## src/rtl/fork_join_ctrl.sv

```systemverilog
// fork_join_ctrl
//   Hardware fork/join supervisor. One accepted start launches N_CH delay
//   channels ("children"). Each child finishes d+1 cycles after launch. The
//   block reports each completion and signals the join according to the
//   mode latched at start (JOIN, JOIN_ANY or JOIN_NONE). A kill request stops
//   every child that is still running ("disable fork").
//
// Ports
//   clk            rising-edge clock
//   rst_n          asynchronous active-low reset
//   start          launch request (one-cycle pulse), ignored while busy
//   mode           0=JOIN, 1=JOIN_ANY, 2=JOIN_NONE, 3=JOIN; sampled with start
//   delay_i        per-channel delay, channel i in [i*DLY_W +: DLY_W]
//   kill           stop every still-running child
//   busy           any child running
//   ch_done_pulse  one-cycle pulse per completing channel
//   join_done      one-cycle pulse when the join condition is met
//   all_done       one-cycle pulse on the edge busy falls
//   first_vld      first_id valid, held until the next accepted start
//   first_id       index of the first completing child (lowest index on ties)
//   done_mask      sticky set of completed children
//   killed_mask    sticky set of killed children
module fork_join_ctrl #(
  parameter int N_CH  = 3,
  parameter int DLY_W = 8,
  localparam int ID_W = $clog2(N_CH)
) (
  input  logic                    clk,
  input  logic                    rst_n,
  input  logic                    start,
  input  logic [1:0]              mode,
  input  logic [N_CH*DLY_W-1:0]   delay_i,
  input  logic                    kill,
  output logic                    busy,
  output logic [N_CH-1:0]         ch_done_pulse,
  output logic                    join_done,
  output logic                    all_done,
  output logic                    first_vld,
  output logic [ID_W-1:0]         first_id,
  output logic [N_CH-1:0]         done_mask,
  output logic [N_CH-1:0]         killed_mask
);

  localparam logic [1:0] S_IDLE      = 2'd0;
  localparam logic [1:0] S_WAIT_JOIN = 2'd1;
  localparam logic [1:0] S_DETACHED  = 2'd2;

  localparam logic [1:0] M_ANY  = 2'd1;
  localparam logic [1:0] M_NONE = 2'd2;

  logic [1:0]       state_reg, state_next;
  logic [1:0]       mode_reg;
  logic [N_CH-1:0]  running_reg, running_next;
  logic [N_CH-1:0]  comp;       // channel completes on this edge
  logic [N_CH-1:0]  kill_hit;   // channel is killed on this edge
  logic [DLY_W-1:0] cnt_reg [N_CH];
  logic             none_pend_reg;
  logic             accept, join_met, run_ends;
  logic [ID_W-1:0]  low_id;

  assign busy   = |running_reg;
  assign accept = (state_reg == S_IDLE) && start && !busy;

  for (genvar gi = 0; gi < N_CH; gi++) begin : g_ch
    // A running counter that has reached zero completes on this edge; a
    // completion takes precedence over a simultaneous kill.
    assign comp[gi]     = running_reg[gi] && (cnt_reg[gi] == '0);
    assign kill_hit[gi] = kill && running_reg[gi] && !comp[gi];

    always_ff @(posedge clk or negedge rst_n) begin
      if (!rst_n) begin
        cnt_reg[gi] <= '0;
      end else if (accept) begin
        cnt_reg[gi] <= delay_i[gi*DLY_W +: DLY_W];
      end else if (running_reg[gi] && (cnt_reg[gi] != '0)) begin
        cnt_reg[gi] <= cnt_reg[gi] - DLY_W'(1);
      end
    end
  end

  assign running_next = running_reg & ~comp & ~kill_hit;
  assign run_ends     = busy && (running_next == '0);

  // Lowest completing index wins on simultaneous completions.
  always_comb begin
    low_id = '0;
    for (int i = N_CH - 1; i >= 0; i--) begin
      if (comp[i]) low_id = ID_W'(i);
    end
  end

  // JOIN needs every child to have completed; any kill makes it unreachable
  // because a killed child never appears in comp.
  always_comb begin
    case (mode_reg)
      M_ANY:   join_met = |comp;
      M_NONE:  join_met = 1'b0;
      default: join_met = (|comp) && ((running_reg & ~comp) == '0);
    endcase
  end

  always_comb begin
    state_next = state_reg;
    case (state_reg)
      S_IDLE: begin
        if (accept) state_next = (mode == M_NONE) ? S_DETACHED : S_WAIT_JOIN;
      end
      S_WAIT_JOIN: begin
        if (run_ends)      state_next = S_IDLE;
        else if (join_met) state_next = S_DETACHED;
      end
      S_DETACHED: begin
        if (run_ends) state_next = S_IDLE;
      end
      default: state_next = S_IDLE;
    endcase
  end

  always_ff @(posedge clk or negedge rst_n) begin
    if (!rst_n) begin
      state_reg     <= S_IDLE;
      mode_reg      <= '0;
      running_reg   <= '0;
      none_pend_reg <= 1'b0;
      ch_done_pulse <= '0;
      join_done     <= 1'b0;
      all_done      <= 1'b0;
      first_vld     <= 1'b0;
      first_id      <= '0;
      done_mask     <= '0;
      killed_mask   <= '0;
    end else begin
      state_reg     <= state_next;
      ch_done_pulse <= comp;
      all_done      <= run_ends;
      // JOIN_NONE joins one cycle after launch regardless of the children.
      none_pend_reg <= accept && (mode == M_NONE);
      join_done     <= ((state_reg == S_WAIT_JOIN) && join_met) || none_pend_reg;
      if (accept) begin
        running_reg <= '1;
        mode_reg    <= mode;
        done_mask   <= '0;
        killed_mask <= '0;
        first_vld   <= 1'b0;
        first_id    <= '0;
      end else begin
        running_reg <= running_next;
        done_mask   <= done_mask | comp;
        killed_mask <= killed_mask | kill_hit;
        if (!first_vld && (|comp)) begin
          first_vld <= 1'b1;
          first_id  <= low_id;
        end
      end
    end
  end

endmodule

```

## config.mk

```make
export PLATFORM = ihp-sg13g2
export DESIGN_NAME = fork_join_ctrl
export DESIGN_NICKNAME = d
export VERILOG_FILES = /design/src/rtl/fork_join_ctrl.sv
export SDC_FILE = /design/constraint.sdc
export NUM_CORES = 1
export LEC_CHECK = 0
export ABC_AREA = 1
export BUFFER_PORTS_ARGS = -buffer_cell sg13g2_buf_1
export CAP_MARGIN = 0
export CORE_MARGIN = 25
export CORE_UTILIZATION = 30
export DETAILED_ROUTE_END_ITERATION = 16
export SETUP_SLACK_MARGIN = 0.3
export SLEW_MARGIN = 40
export SYNTH_ARGS = -nofsm -noshare
export SYNTH_HDL_FRONTEND = slang
export SYNTH_SLANG_ARGS = --single-unit
```

## constraint.sdc

```tcl
create_clock -name clk -period 1.25 [get_ports clk]
set_input_delay 0.25 -clock clk [delete_from_list [all_inputs] [get_ports clk]]
set_output_delay 0.25 -clock clk [all_outputs]
set_load 0.01 [all_outputs]
```

### Word level (Yosys, flattened, before mapping)

Index checks and enable logic that the tools add are counted.

* $add $sub $neg: 3
* bitwise logic cells: 6
* equality and inequality tests: 8
* mux-type cells: 23
* reductions and logical operators: 41

Operators by type and width (number)
* 8-bit 2-to-1 mux: 6
* 8-bit zero test: 3
* 8-bit nonzero test: 3
* 8-bit by 1-bit subtractor with 8-bit output, second input constant: 3
* 2-bit 2-to-1 mux: 10
* 1-bit logical AND: 19
* 3-bit 2-to-1 mux: 3
* 2-bit nonzero test: 4
* 3-bit AND: 2
* 2-bit == test, second input constant: 3
* 3-bit zero test: 2
* 3-bit inverter: 2
* 3-bit OR: 2
* 2-bit one-hot mux with 3 select lines: 1
* 3-bit OR reduction: 2
* 1-bit zero test: 5
* 2-bit by 1-bit == test with 1-bit output, second input constant: 2
* 2-bit != test, second input constant: 2
* 3-bit != test, second input constant: 1
* 3-bit AND reduction: 1
* 2-bit zero test: 1
* 1-bit 2-to-1 mux: 2
* 1-bit one-hot mux with 2 select lines: 1
* 1-bit logical OR: 1

* bits in registers: 46
* logic and storage cells: 95
* input port bits: 30
* output and inout bits: 15

### Logic depth before layout (Yosys ltp)

Gate-level depths: netlist (run 1).

* depth after elaboration: 10
* depth in mapped cells: 11
* depth with buffers taken out: 11

### Least setup slack after synthesis (run 1)

OpenSTA, ideal clock, no wires.

* kind: register to register
* from: register cnt_reg[1] (netlist name)
* to: register state_reg[1]
* arrival time: 1.157 ns
* clock period less this slack: 1.276 ns
* stages on the path, launching flop included: 12
* path slack: -0.026 ns
* required time: 1.131 ns
* library setup time: 0.119 ns
* path through: dfrbpq_1 -> nor2_2 -> nand3_1 -> nor3_2 -> nand3_1 -> nand2_2 -> nand3_1 -> nand2_1 -> nand2_2 -> nand2_2 -> nand3_1 -> nand2_1

* word-level cells in the longest chain between the ends: 10
* elaborated cells on any way between the ends: 19
* classes of those cells: 2 x eq/ne; 3 x mux; 4 x bitwise; 10 x reduce/logical

Ends and longest elaborated chain
* start: declaration: line 56 `logic [DLY_W-1:0] cnt_reg [N_CH];`
* start signal: indexed assignment: line 74 `cnt_reg[gi] <= delay_i[gi*DLY_W +: DLY_W];`
* start signal: indexed assignment: line 76 `cnt_reg[gi] <= cnt_reg[gi] - DLY_W'(1);`
* 8-bit zero test *: line 67 `assign comp[gi] = running_reg[gi] && (cnt_reg[gi] == '0);`
* 1-bit logical AND *: line 67
* parallel branches: the longest is 8 deep, another holds 3-bit inverter
* end signal: assignment: line 133 `state_reg <= state_next;`
* end: declaration: line 51 `logic [1:0] state_reg, state_next;`

Mark *: on every way between the ends.
A chain may end at the register's enable or synchronous reset.

### Worst setup path after layout (run 1)

* from: register cnt_reg[19] (netlist name)
* to: register cnt_reg[17] (netlist name)

* word-level cells in the longest chain between the ends: 3

Ends and longest elaborated chain
* 8-bit nonzero test: line 75 `end else if (running_reg[gi] && (cnt_reg[gi] != '0)) begin`
* 1-bit logical AND: line 75
* 2-bit nonzero test (no line)

Every way passes these cells.

==> metrics, run 1 <==
status finished with violations; failing checks negative setup slack; TritonCTS clock tree built; clock buffer depth 2; insertion delay to the later sink of the worst-skew pair 0.23 ns; initial core utilization 31.43%; GRT Resource Usage Total approximately 5%; Post-Place Cell Area 4991 µm²; worst-path maximum fanout 5; pwr dens 420.6 nW/µm²; Ant. Diodes 0; Tap Count 0; DRC 0; Syn-to-layout area delta 47.33%; RSZ-0062 raised after global routing yes; routed via count 2495; filler cell count 789; DR vias/cell 5.448; register area share after synthesis 53.98%; Leak Pwr 486.2 nW; final instance area a little over 6000 µm²; Yosys warning count 1; GRT overflow 0; TritonCTS buffer count 9; dominant cell type by area after synthesis dfrbpq_1; worst setup margin -0.1423 ns; Reg clk slew, reported paths 0.05 ns; worst ir drop on vdd around 7.3 mV; cts hold-fix bufs 0; pin slew with the least headroom to its limit 0.2530 ns; worst min path class input port to register; # IOs 45; crit path launch type register; post-route insts no fill 458; Synth Register Bits 46; count leader, synth dfrbpq_1; Pins Over Slew Limit 0; share of layout cells above drive strength 1 22.93%; synthesized netlist net count between 300 and 400; Post-Route Utilization between 40 and 50%; setup tns final -1.869 ns; register area 2268 µm²; footprint of the multi-input gates 1818 µm²; PortBufs 44; initial antenna violation count 0; Largest register FFs 24; hold_ws ~0.18 ns; Post-synth top flop dfrbpq_1; area fraction of the dominant cell type after synthesis 53.98%; clk_skew 0.006754 ns; drt first-iter violations 153; Synth area leaders dfrbpq_1 (54%), nand3_1 (6.3%), nor2_1 (5.4%), inv_1 (5.2%), nand2_1 (4.9%); top post-synthesis cells by count dfrbpq_1 (46), inv_1 (40), nor2_1 (31), nand3_1 (29), nand2_1 (28); Distinct cells, synth 27; MaxCap Viol Count 0; Avg WL per Cell 22.53 µm; Final HPWL DP 7121 µm; Setup Slack @ Placement -0.06029 ns; Max Clk Rate 718.2 MHz; Final ANT Viol Nets 0; Root Buffer buf_4; clk sinks 46; CP Data Required Time 1.37 ns; Core ar. roughly 13000 µm²; H-Tree Level Count 3; Placed Instances 368; CP Capture Type register; ratio of final minimum period to clock period 111.4%; Post-Synthesis Cells 275; 1st-pass router iterations 4; routability cong. 0.4879; die area 28210 µm²; Mapped Area 4175 µm²; Final Hold Fails 0; Final Critical Period 1.392 ns; Routed WL 10320 µm; pins over their fanout limit 0; Mapped Avg Cell Area 15.18 µm²; number of global-route vias before repair 2477; Pwr Total 2.587 mW; CP Data Arrival Time 1.51 ns; Worst slew margin 89.91%; Crit Path Category register to register; largest net degree at the start of global routing 9; die boundary height 168.0 µm; die width roughly 170 µm; Setup violations, final 26; row count 30; Final #Nets 483; global-route wire length before repair between 15000 and 20000 µm
layout make-up:
cell class                 instances  area share [%]
sequential                        46           36.87
timing repair buffer             174           26.67
inverter                          40           4.012
multi-input combinational        182           29.56
clock inverter                     2          0.1770
clock buffer                      14           2.714
path summary, 6_finish.rpt:
check | start | end | slack, ns | depth (start not counted)
max in group asynchronous | rst_n | ch_done_pulse[0]$_DFF_PN0_ | 0.58 | 3
max | cnt_reg[19]$_DFFE_PN0P_ | cnt_reg[17]$_DFFE_PN0P_ | -0.14 | 12
min | delay_i[7] | cnt_reg[23]$_DFFE_PN0P_ | 0.18 | 3
min in group asynchronous | rst_n | cnt_reg[0]$_DFFE_PN0P_ | 0.40 | 1
max reg2reg | cnt_reg[19]$_DFFE_PN0P_ | cnt_reg[17]$_DFFE_PN0P_ | -0.14 | 12
min reg2reg | none_pend_reg$_DFF_PN0_ | join_done$_DFF_PN0_ | 0.28 | 1
cell families (layout without fill, tap and decap cells):
group / after synthesis / count (layout) / share of synthesized area (%)
compound gates: 49 / 49 / 10.99
simple gates: 126 / 126 / 26.03
buf+inv: 47 / 230 / 6.476
flops: 46 / 46 / 53.98
mux: 1 / 1 / 0.4346
xor+xnor: 6 / 6 / 2.086
metal layers:
metal	part of all wire, %	routed length, µm	track usage (%)	vias to the layer above
Metal5	0	0	0	-
Metal2	54	5611	13.01	1095
Metal1	-	-	-	1307
Metal4	6.8	701	0.2058	0
Metal3	39	4008	7.223	93
repair_timing:
| action | CTS | global route |
|---|---|---|
| pin swaps | 16 | 16 |
| endpoints found under the setup margin | 46 | 47 |
| resized for setup | 50 | 27 |
| setup buffers | 56 | 18 |
worst max-delay path, cell delays in order, from the launching register on:
cell and delay [ns]:
dfrbpq_1 0.19, inv_1 0.05, nand4_1 0.15, nor2_1 0.12
nand3_1 0.16, buf_1 0.12, nand2_2 0.04, buf_2 0.09
buf_1 0.08, nand2_2 0.10, buf_1 0.10, nor2_2 0.04
nor3_1 0.03
cells in the final DEF, fill, tap and decap left out, types with 2 or more instances in the layout:
master	instances
buf_1	141
inv_1	38
dfrbpq_1	38
nand3_1	29
o21ai_1	22
nor2_1	21
buf_2	19
nand2_1	18
nand2_2	15
buf_4	15
nor2_2	14
a21oi_1	14
buf_8	9
nor3_2	8
a21oi_2	8
dfrbpq_2	8
nor3_1	5
nor4_1	4
xor2_1	4
buf_16	4
nand4_1	3
a22oi_1	3
inv_2	2
inv_8	2
and2_1	2
nand2b_1	2
and3_1	2
xnor2_1	2
report_power, final:
part / internal, mW / switching, mW
logic: 0.0275 / 0.0333
clock network: 0.314 / 0.339
registers: 1.87 / 0
total: 2.21 / 0.372
(Power assumes the default switching activity.)
==> run 2: changes to the inputs <==
CORE_ASPECT_RATIO = 0.6   (was unset)
==> run 2 against run 1 <==
  * The run still ends with negative setup slack unresolved
  * Die area grew 1.4%
  * Clock skew shrank 0.0026 ns
  * Worst setup slack lost 0.060 ns
  * Cell count shrank 2.4%
  * Via count shrank 2.9%
  * Critical endpoint is now state_reg[1]$_DFFE_PN0P_
  * Highest routed layer unchanged
  * Critical path type unchanged
  * Maximum frequency shrank 4.1%
  * Utilization grew 1.5 points
  * Global-route usage shrank 0.20 points
  * Final area grew 2.5%
  * Largest cell class unchanged
==> metrics, run 2 (synthesis gave the netlist of run 1 again) <==
Ant. Diodes 0 (unchanged); die boundary height 141.4 µm (was 168.0 µm); Pwr Total 2.887 mW (was 2.587 mW); initial core utilization 31.66% (was 31.43%); Core ar. 13190 µm² (was 13280 µm²); Routed WL 10630 µm (was 10320 µm); setup tns final -2.451 ns (was -1.869 ns); crit path launch type register (unchanged); routed via count 2423 (was 2495); Root Buffer buf_8 (was buf_4); # IOs 45 (unchanged); share of layout cells above drive strength 1 25.06% (was 22.93%); Crit Path Category register to register (unchanged); RSZ-0062 raised after global routing yes (unchanged); DRC 0 (unchanged); Pins Over Slew Limit 0 (unchanged); filler cell count 786 (was 789); Final ANT Viol Nets 0 (unchanged); GRT overflow 0 (unchanged); global-route wire length before repair 15620 µm (was 15760 µm); CP Data Required Time 1.31 ns (was 1.37 ns); worst-path maximum fanout 4 (was 5); Worst slew margin 90.94% (was 89.91%); H-Tree Level Count 3 (unchanged); footprint of the multi-input gates 1860 µm² (was 1818 µm²); failing checks negative setup slack (unchanged); worst ir drop on vdd 5.245 mV (was 7.333 mV); CP Data Arrival Time 1.51 ns (about the same); Avg WL per Cell 23.78 µm (was 22.53 µm); MaxCap Viol Count 0 (unchanged); Reg clk slew, reported paths 0.03 ns (was 0.05 ns); clk sinks 46 (unchanged); DR vias/cell 5.421 (was 5.448); largest net degree at the start of global routing 9 (unchanged); Max Clk Rate 688.6 MHz (was 718.2 MHz); initial antenna violation count 0 (unchanged); TritonCTS buffer count 9 (unchanged); ratio of final minimum period to clock period 116.2% (was 111.4%); post-route insts no fill 447 (was 458); cts hold-fix bufs 0 (unchanged); Final HPWL DP 7422 µm (was 7121 µm); pins over their fanout limit 0 (unchanged); Placed Instances 375 (was 368); clock buffer depth 2 (unchanged); Leak Pwr 474.3 nW (was 486.2 nW); hold_ws 0.2397 ns (was 0.1849 ns); pin slew with the least headroom to its limit 0.2271 ns (was 0.2530 ns); die width 202.3 µm (was 168.0 µm); register area 2266 µm² (was 2268 µm²); most common cell after layout, fill and taps aside buf_1 (unchanged); drt first-iter violations 107 (was 153); clk_skew 0.004108 ns (was 0.006754 ns); pwr dens 457.9 nW/µm² (was 420.6 nW/µm²); Largest register FFs 24 (unchanged); worst min path class input port to register (unchanged); PortBufs 44 (unchanged); number of global-route vias before repair 2487 (was 2477); Final Hold Fails 0 (unchanged); GRT Resource Usage Total 4.744% (was 4.940%); most frequent cells in the layout buf_1 (130), dfrbpq_1 (39), inv_1 (36), nand3_1 (29), nor2_1 (23) (was buf_1 (141), inv_1 (38), dfrbpq_1 (38), nand3_1 (29), o21ai_1 (22)); routability cong. 0.4809 (was 0.4879); 1st-pass router iterations 4 (unchanged); row count 23 (was 30); Final #Nets 473 (was 483); Final Critical Period 1.452 ns (was 1.392 ns); CP Capture Type register (unchanged); Post-Route Utilization 47.81% (was 46.31%); TritonCTS clock tree built (unchanged); status finished with violations (unchanged); worst setup margin -0.2023 ns (was -0.1423 ns); Setup violations, final 26 (unchanged); Tap Count 0 (unchanged); die area 28600 µm² (was 28210 µm²); Syn-to-layout area delta 51.02% (was 47.33%); insertion delay to the later sink of the worst-skew pair 0.17 ns (was 0.23 ns)
run 2: cell count changes in the layout (fill, tap and decap cells not counted), moves of 4 or more:
| cell | change |
|---|---|
| a21oi_1 | -5 |
| a21oi_2 | +5 |
| buf_1 | -11 |
| buf_16 | +4 |
| buf_4 | -11 |
| buf_8 | +8 |
run 2: through the flow:
stage,worst slack [ns],area (µm²)
after global routing,-0.2873,6305
after CTS,-0.06735,5830
after detailed placement,-0.1188,4999
after global placement,-0.07142,4999
final,-0.2023,6305
after floorplan,-0.009416,4264
run 2: cell type report:
cell class / count / share of cell area [%]
repair buffers: 164 / 26.76
inverters: 40 / 3.799
flip-flops and latches: 46 / 35.94
clock inverters: 2 / 0.1727
clock buffers: 13 / 3.827
multi-input cells: 182 / 29.50
run 2: worst paths after layout:
path | startpoint | endpoint | slack, ns | cells past startpoint
setup / recovery | cnt_reg[8]$_DFFE_PN0P_ | state_reg[1]$_DFFE_PN0P_ | -0.20 | 13
hold / removal | delay_i[15] | cnt_reg[15]$_DFFE_PN0P_ | 0.24 | 3
setup reg to reg | cnt_reg[8]$_DFFE_PN0P_ | state_reg[1]$_DFFE_PN0P_ | -0.20 | 13
hold reg to reg | none_pend_reg$_DFF_PN0_ | join_done$_DFF_PN0_ | 0.27 | 1
max in group asynchronous | rst_n | cnt_reg[2]$_DFFE_PN0P_ | 0.61 | 3
min in group asynchronous | rst_n | join_done$_DFF_PN0_ | 0.42 | 2
run 2: worst max-delay path, cell delays in order, from the launching register on:
cell and delay [ns]:
dfrbpq_2 0.19, nor2_2 0.06, buf_1 0.08, nand3_1 0.13
nor3_2 0.10, nand3_1 0.18, buf_1 0.12, nand2_2 0.05
nand3_1 0.10, nand2_2 0.06, nand2_2 0.07, nand2_2 0.05
nand3_1 0.10, nand2_1 0.05
run 2: where the power goes:
part,internal (mW),total (mW),switching (mW)
Clock,0.570,0.954,0.384
Sequential,1.88,1.88,0
Combinational,0.0201,0.0523,0.0322
Total,2.47,2.89,0.416
run 2: repair_timing:
item,4_1_cts,5_1_grt
gates resized for setup,46,43
cloned,0,0
endpoints found under the setup margin,45,47
setup buffers,41,16
pin swaps,17,21
run 2: layer usage:
metal | up-vias | routed length [µm] | global-route usage, %
Metal1 | 1286 | - | -
Metal2 | 1061 | 5560 | 10.92
Metal3 | 76 | 4736 | 8.262
Metal4 | 0 | 332 | 0.1095
Metal5 | - | 0 | 0
==> run 3: changes to the inputs <==
CORE_MARGIN = 20   (was 25)
==> run 3 against run 2 <==
  * Combinational power up 11%
  * Cell count up 0.89%
  * Global-route usage up 0.59 points
  * Clock skew down 0.00087 ns
  * Power up 0.53%
  * Largest cell class unchanged
  * Sequential share of layout area down 0.40 points
  * Die area down 12%
  * Maximum frequency up 8.1%
  * The flow still finishes with violations (negative setup slack)
==> metrics, run 3 (synthesis gave the netlist of run 1 again) <==
most common cell after layout, fill and taps aside buf_1 (unchanged); die boundary height 131.4 µm (was 141.4 µm); Pins Over Slew Limit 0 (unchanged); DRC 0 (unchanged); worst ir drop on vdd 4.279 mV (was 5.245 mV); initial core utilization 31.66% (unchanged); # IOs 45 (unchanged); Largest register FFs 24 (unchanged); insertion delay to the later sink of the worst-skew pair 0.17 ns (about the same); Worst Path Buf+Inv 1 (was 2); GRT overflow 0 (unchanged); Final Hold Fails 0 (unchanged); TritonCTS buffer count 9 (unchanged); row count 23 (unchanged); TritonCTS clock tree built (unchanged); routed via count 2417 (was 2423); Core ar. 13190 µm² (unchanged); pwr dens 455.2 nW/µm² (was 457.9 nW/µm²); Slowest-stage cell, CP dfrbpq_2 (unchanged); clock buffer depth 2 (unchanged); Setup violations, final 14 (was 26); cts hold-fix bufs 0 (unchanged); Pwr Total 2.902 mW (was 2.887 mW); reg-to-reg startpoint cnt_reg[16]$_DFFE_PN0P_ (was cnt_reg[8]$_DFFE_PN0P_); most frequent cells in the layout buf_1 (134), dfrbpq_1 (39), inv_1 (37), nand3_1 (29), buf_8 (26) (was buf_1 (130), dfrbpq_1 (39), inv_1 (36), nand3_1 (29), nor2_1 (23)); Tap Count 0 (unchanged); routability cong. 0.4875 (was 0.4809); H-Tree Level Count 3 (unchanged); max incr delay on CP 0.18 ns (was 0.19 ns); hold_sp delay_i[7] (was delay_i[15]); Avg WL per Cell 22.30 µm (was 23.78 µm); failing checks negative setup slack (unchanged); ratio of final minimum period to clock period 107.4% (was 116.2%); status finished with violations (unchanged); drt first-iter violations 103 (was 107); Setup Slack @ Placement -0.1494 ns (was -0.1188 ns); Syn-to-layout area delta 52.72% (was 51.02%); 1st-pass router iterations 4 (unchanged); CP Capture Type register (unchanged); CP Data Required Time 1.31 ns (about the same); worst setup margin -0.09310 ns (was -0.2023 ns); DR vias/cell 5.359 (was 5.421); clk_skew 0.003242 ns (was 0.004108 ns); Final #Nets 476 (was 473); Max Clk Rate 744.5 MHz (was 688.6 MHz); Final ANT Viol Nets 0 (unchanged); Critical Path Source cnt_reg[16]$_DFFE_PN0P_ (was cnt_reg[8]$_DFFE_PN0P_); crit path launch type register (unchanged); MaxCap Viol Count 0 (unchanged); worst min path class input port to register (unchanged); Ant. Diodes 0 (unchanged); pin slew with the least headroom to its limit 0.2261 ns (was 0.2271 ns); filler cell count 794 (was 786); Worst slew margin 90.98% (was 90.94%); Final HPWL DP 7196 µm (was 7422 µm); Leak Pwr 468.6 nW (was 474.3 nW); PortBufs 44 (unchanged); Root Buffer buf_8 (unchanged); worst-path maximum fanout 5 (was 4); GRT Resource Usage Total 5.332% (was 4.744%); pins over their fanout limit 0 (unchanged); number of global-route vias before repair 2561 (was 2487); critical path's top delay family simple AND/OR/NAND/NOR gates (unchanged); crit path cell chain nor2_2 > nand4_1 > nor2_2 > nand3_1 > nand3_1 > nand2_2 > nor2_2 > buf_1 > o21ai_1 > nand3_1 > nand2_1 (was nor2_2 > buf_1 > nand3_1 > nor3_2 > nand3_1 > buf_1 > nand2_2 > nand3_1 > nand2_2 > nand2_2 > nand2_2 > nand3_1 > nand2_1); clk sinks 46 (unchanged); global-route wire length before repair 15660 µm (was 15620 µm); share of layout cells above drive strength 1 24.17% (was 25.06%); CP Data Arrival Time 1.40 ns (was 1.51 ns); die width 192.3 µm (was 202.3 µm); Reg clk slew, reported paths 0.03 ns (about the same); initial antenna violation count 0 (unchanged); die area 25260 µm² (was 28600 µm²); RSZ-0062 raised after global routing yes (unchanged); Routed WL 10060 µm (was 10630 µm); Crit Path Category register to register (unchanged); Final Critical Period 1.343 ns (was 1.452 ns); largest net degree at the start of global routing 9 (unchanged)
[run 3: changes by cell type in the layout (fill, tap and decap cells not counted), moves of 2 or more]
cell	delta
buf_2	-8
nor2_1	-4
buf_16	-2
buf_8	+9
a21oi_1	+5
buf_1	+4
a21oi_2	-5
nor2_2	+4
[run 3: layer usage]
layer / wire length, µm / vias to the layer above / global-route usage, %
Metal1: - / 1300 / -
Metal2: 5301 / 1066 / 12.40
Metal3: 4551 / 51 / 9.239
Metal4: 204 / 0 / 0
Metal5: 0 / - / 0
[run 3: worst paths after layout]
path / depth (start not counted) / slack (ns) / endpoint
min in group asynchronous: 2 / 0.53 / join_done$_DFF_PN0_
hold / removal: 3 / 0.25 / cnt_reg[23]$_DFFE_PN0P_
max in group asynchronous: 3 / 0.58 / running_reg[2]$_DFF_PN0_
setup / recovery: 11 / -0.09 / state_reg[1]$_DFFE_PN0P_
setup reg to reg: 11 / -0.09 / state_reg[1]$_DFFE_PN0P_
hold reg to reg: 1 / 0.27 / join_done$_DFF_PN0_
[run 3: layout make-up]
class	count	area, µm²	area share (%)
flip-flops and latches	46	2266	35.54
clock inverters	2	10.89	0.1707
repair buffers	167	1773	27.80
multi-input cells	182	1840	28.86
inverters	40	237.7	3.728
clock buffers	14	248.6	3.899
[run 3: timing repair]
action                                  CTS  global route
gates cloned                              0             0
endpoints found under the setup margin   44            47
setup buffers                            39            17
pin swaps                                20            21
resized for setup                        66            20
[run 3: through the flow]
step                      instance area (µm²)  hold WS [ns]  cells  setup TNS [ns]  utilization [%]
after CTS                                6047        0.2377    434         -0.2461            45.86
after global placement                   5051        0.2624    379         -0.2326            38.30
final                                    6376        0.2489    451         -0.6317            48.35
after global routing                     6376        0.2396    451          -3.030            48.35
after detailed placement                 5051        0.2696    379         -0.7688            38.30
after floorplan                          4264        0.2545    275       -0.009416                -
[run 3: where the power goes]
part           switching, mW  internal (mW)  total [mW]
combinational         0.0348         0.0232      0.0580
sequential                 0           1.88        1.88
clock                  0.384          0.579       0.964
total                  0.419           2.48        2.90
[run 3: tightest hold or removal path, delay by kind of cell]
family | cells | cell delay (ns)
AO/OA/AOI/OAI | 1 | 0.04
buffers and inverters | 1 | 0.05
AND/OR/NAND/NOR | 1 | 0.04
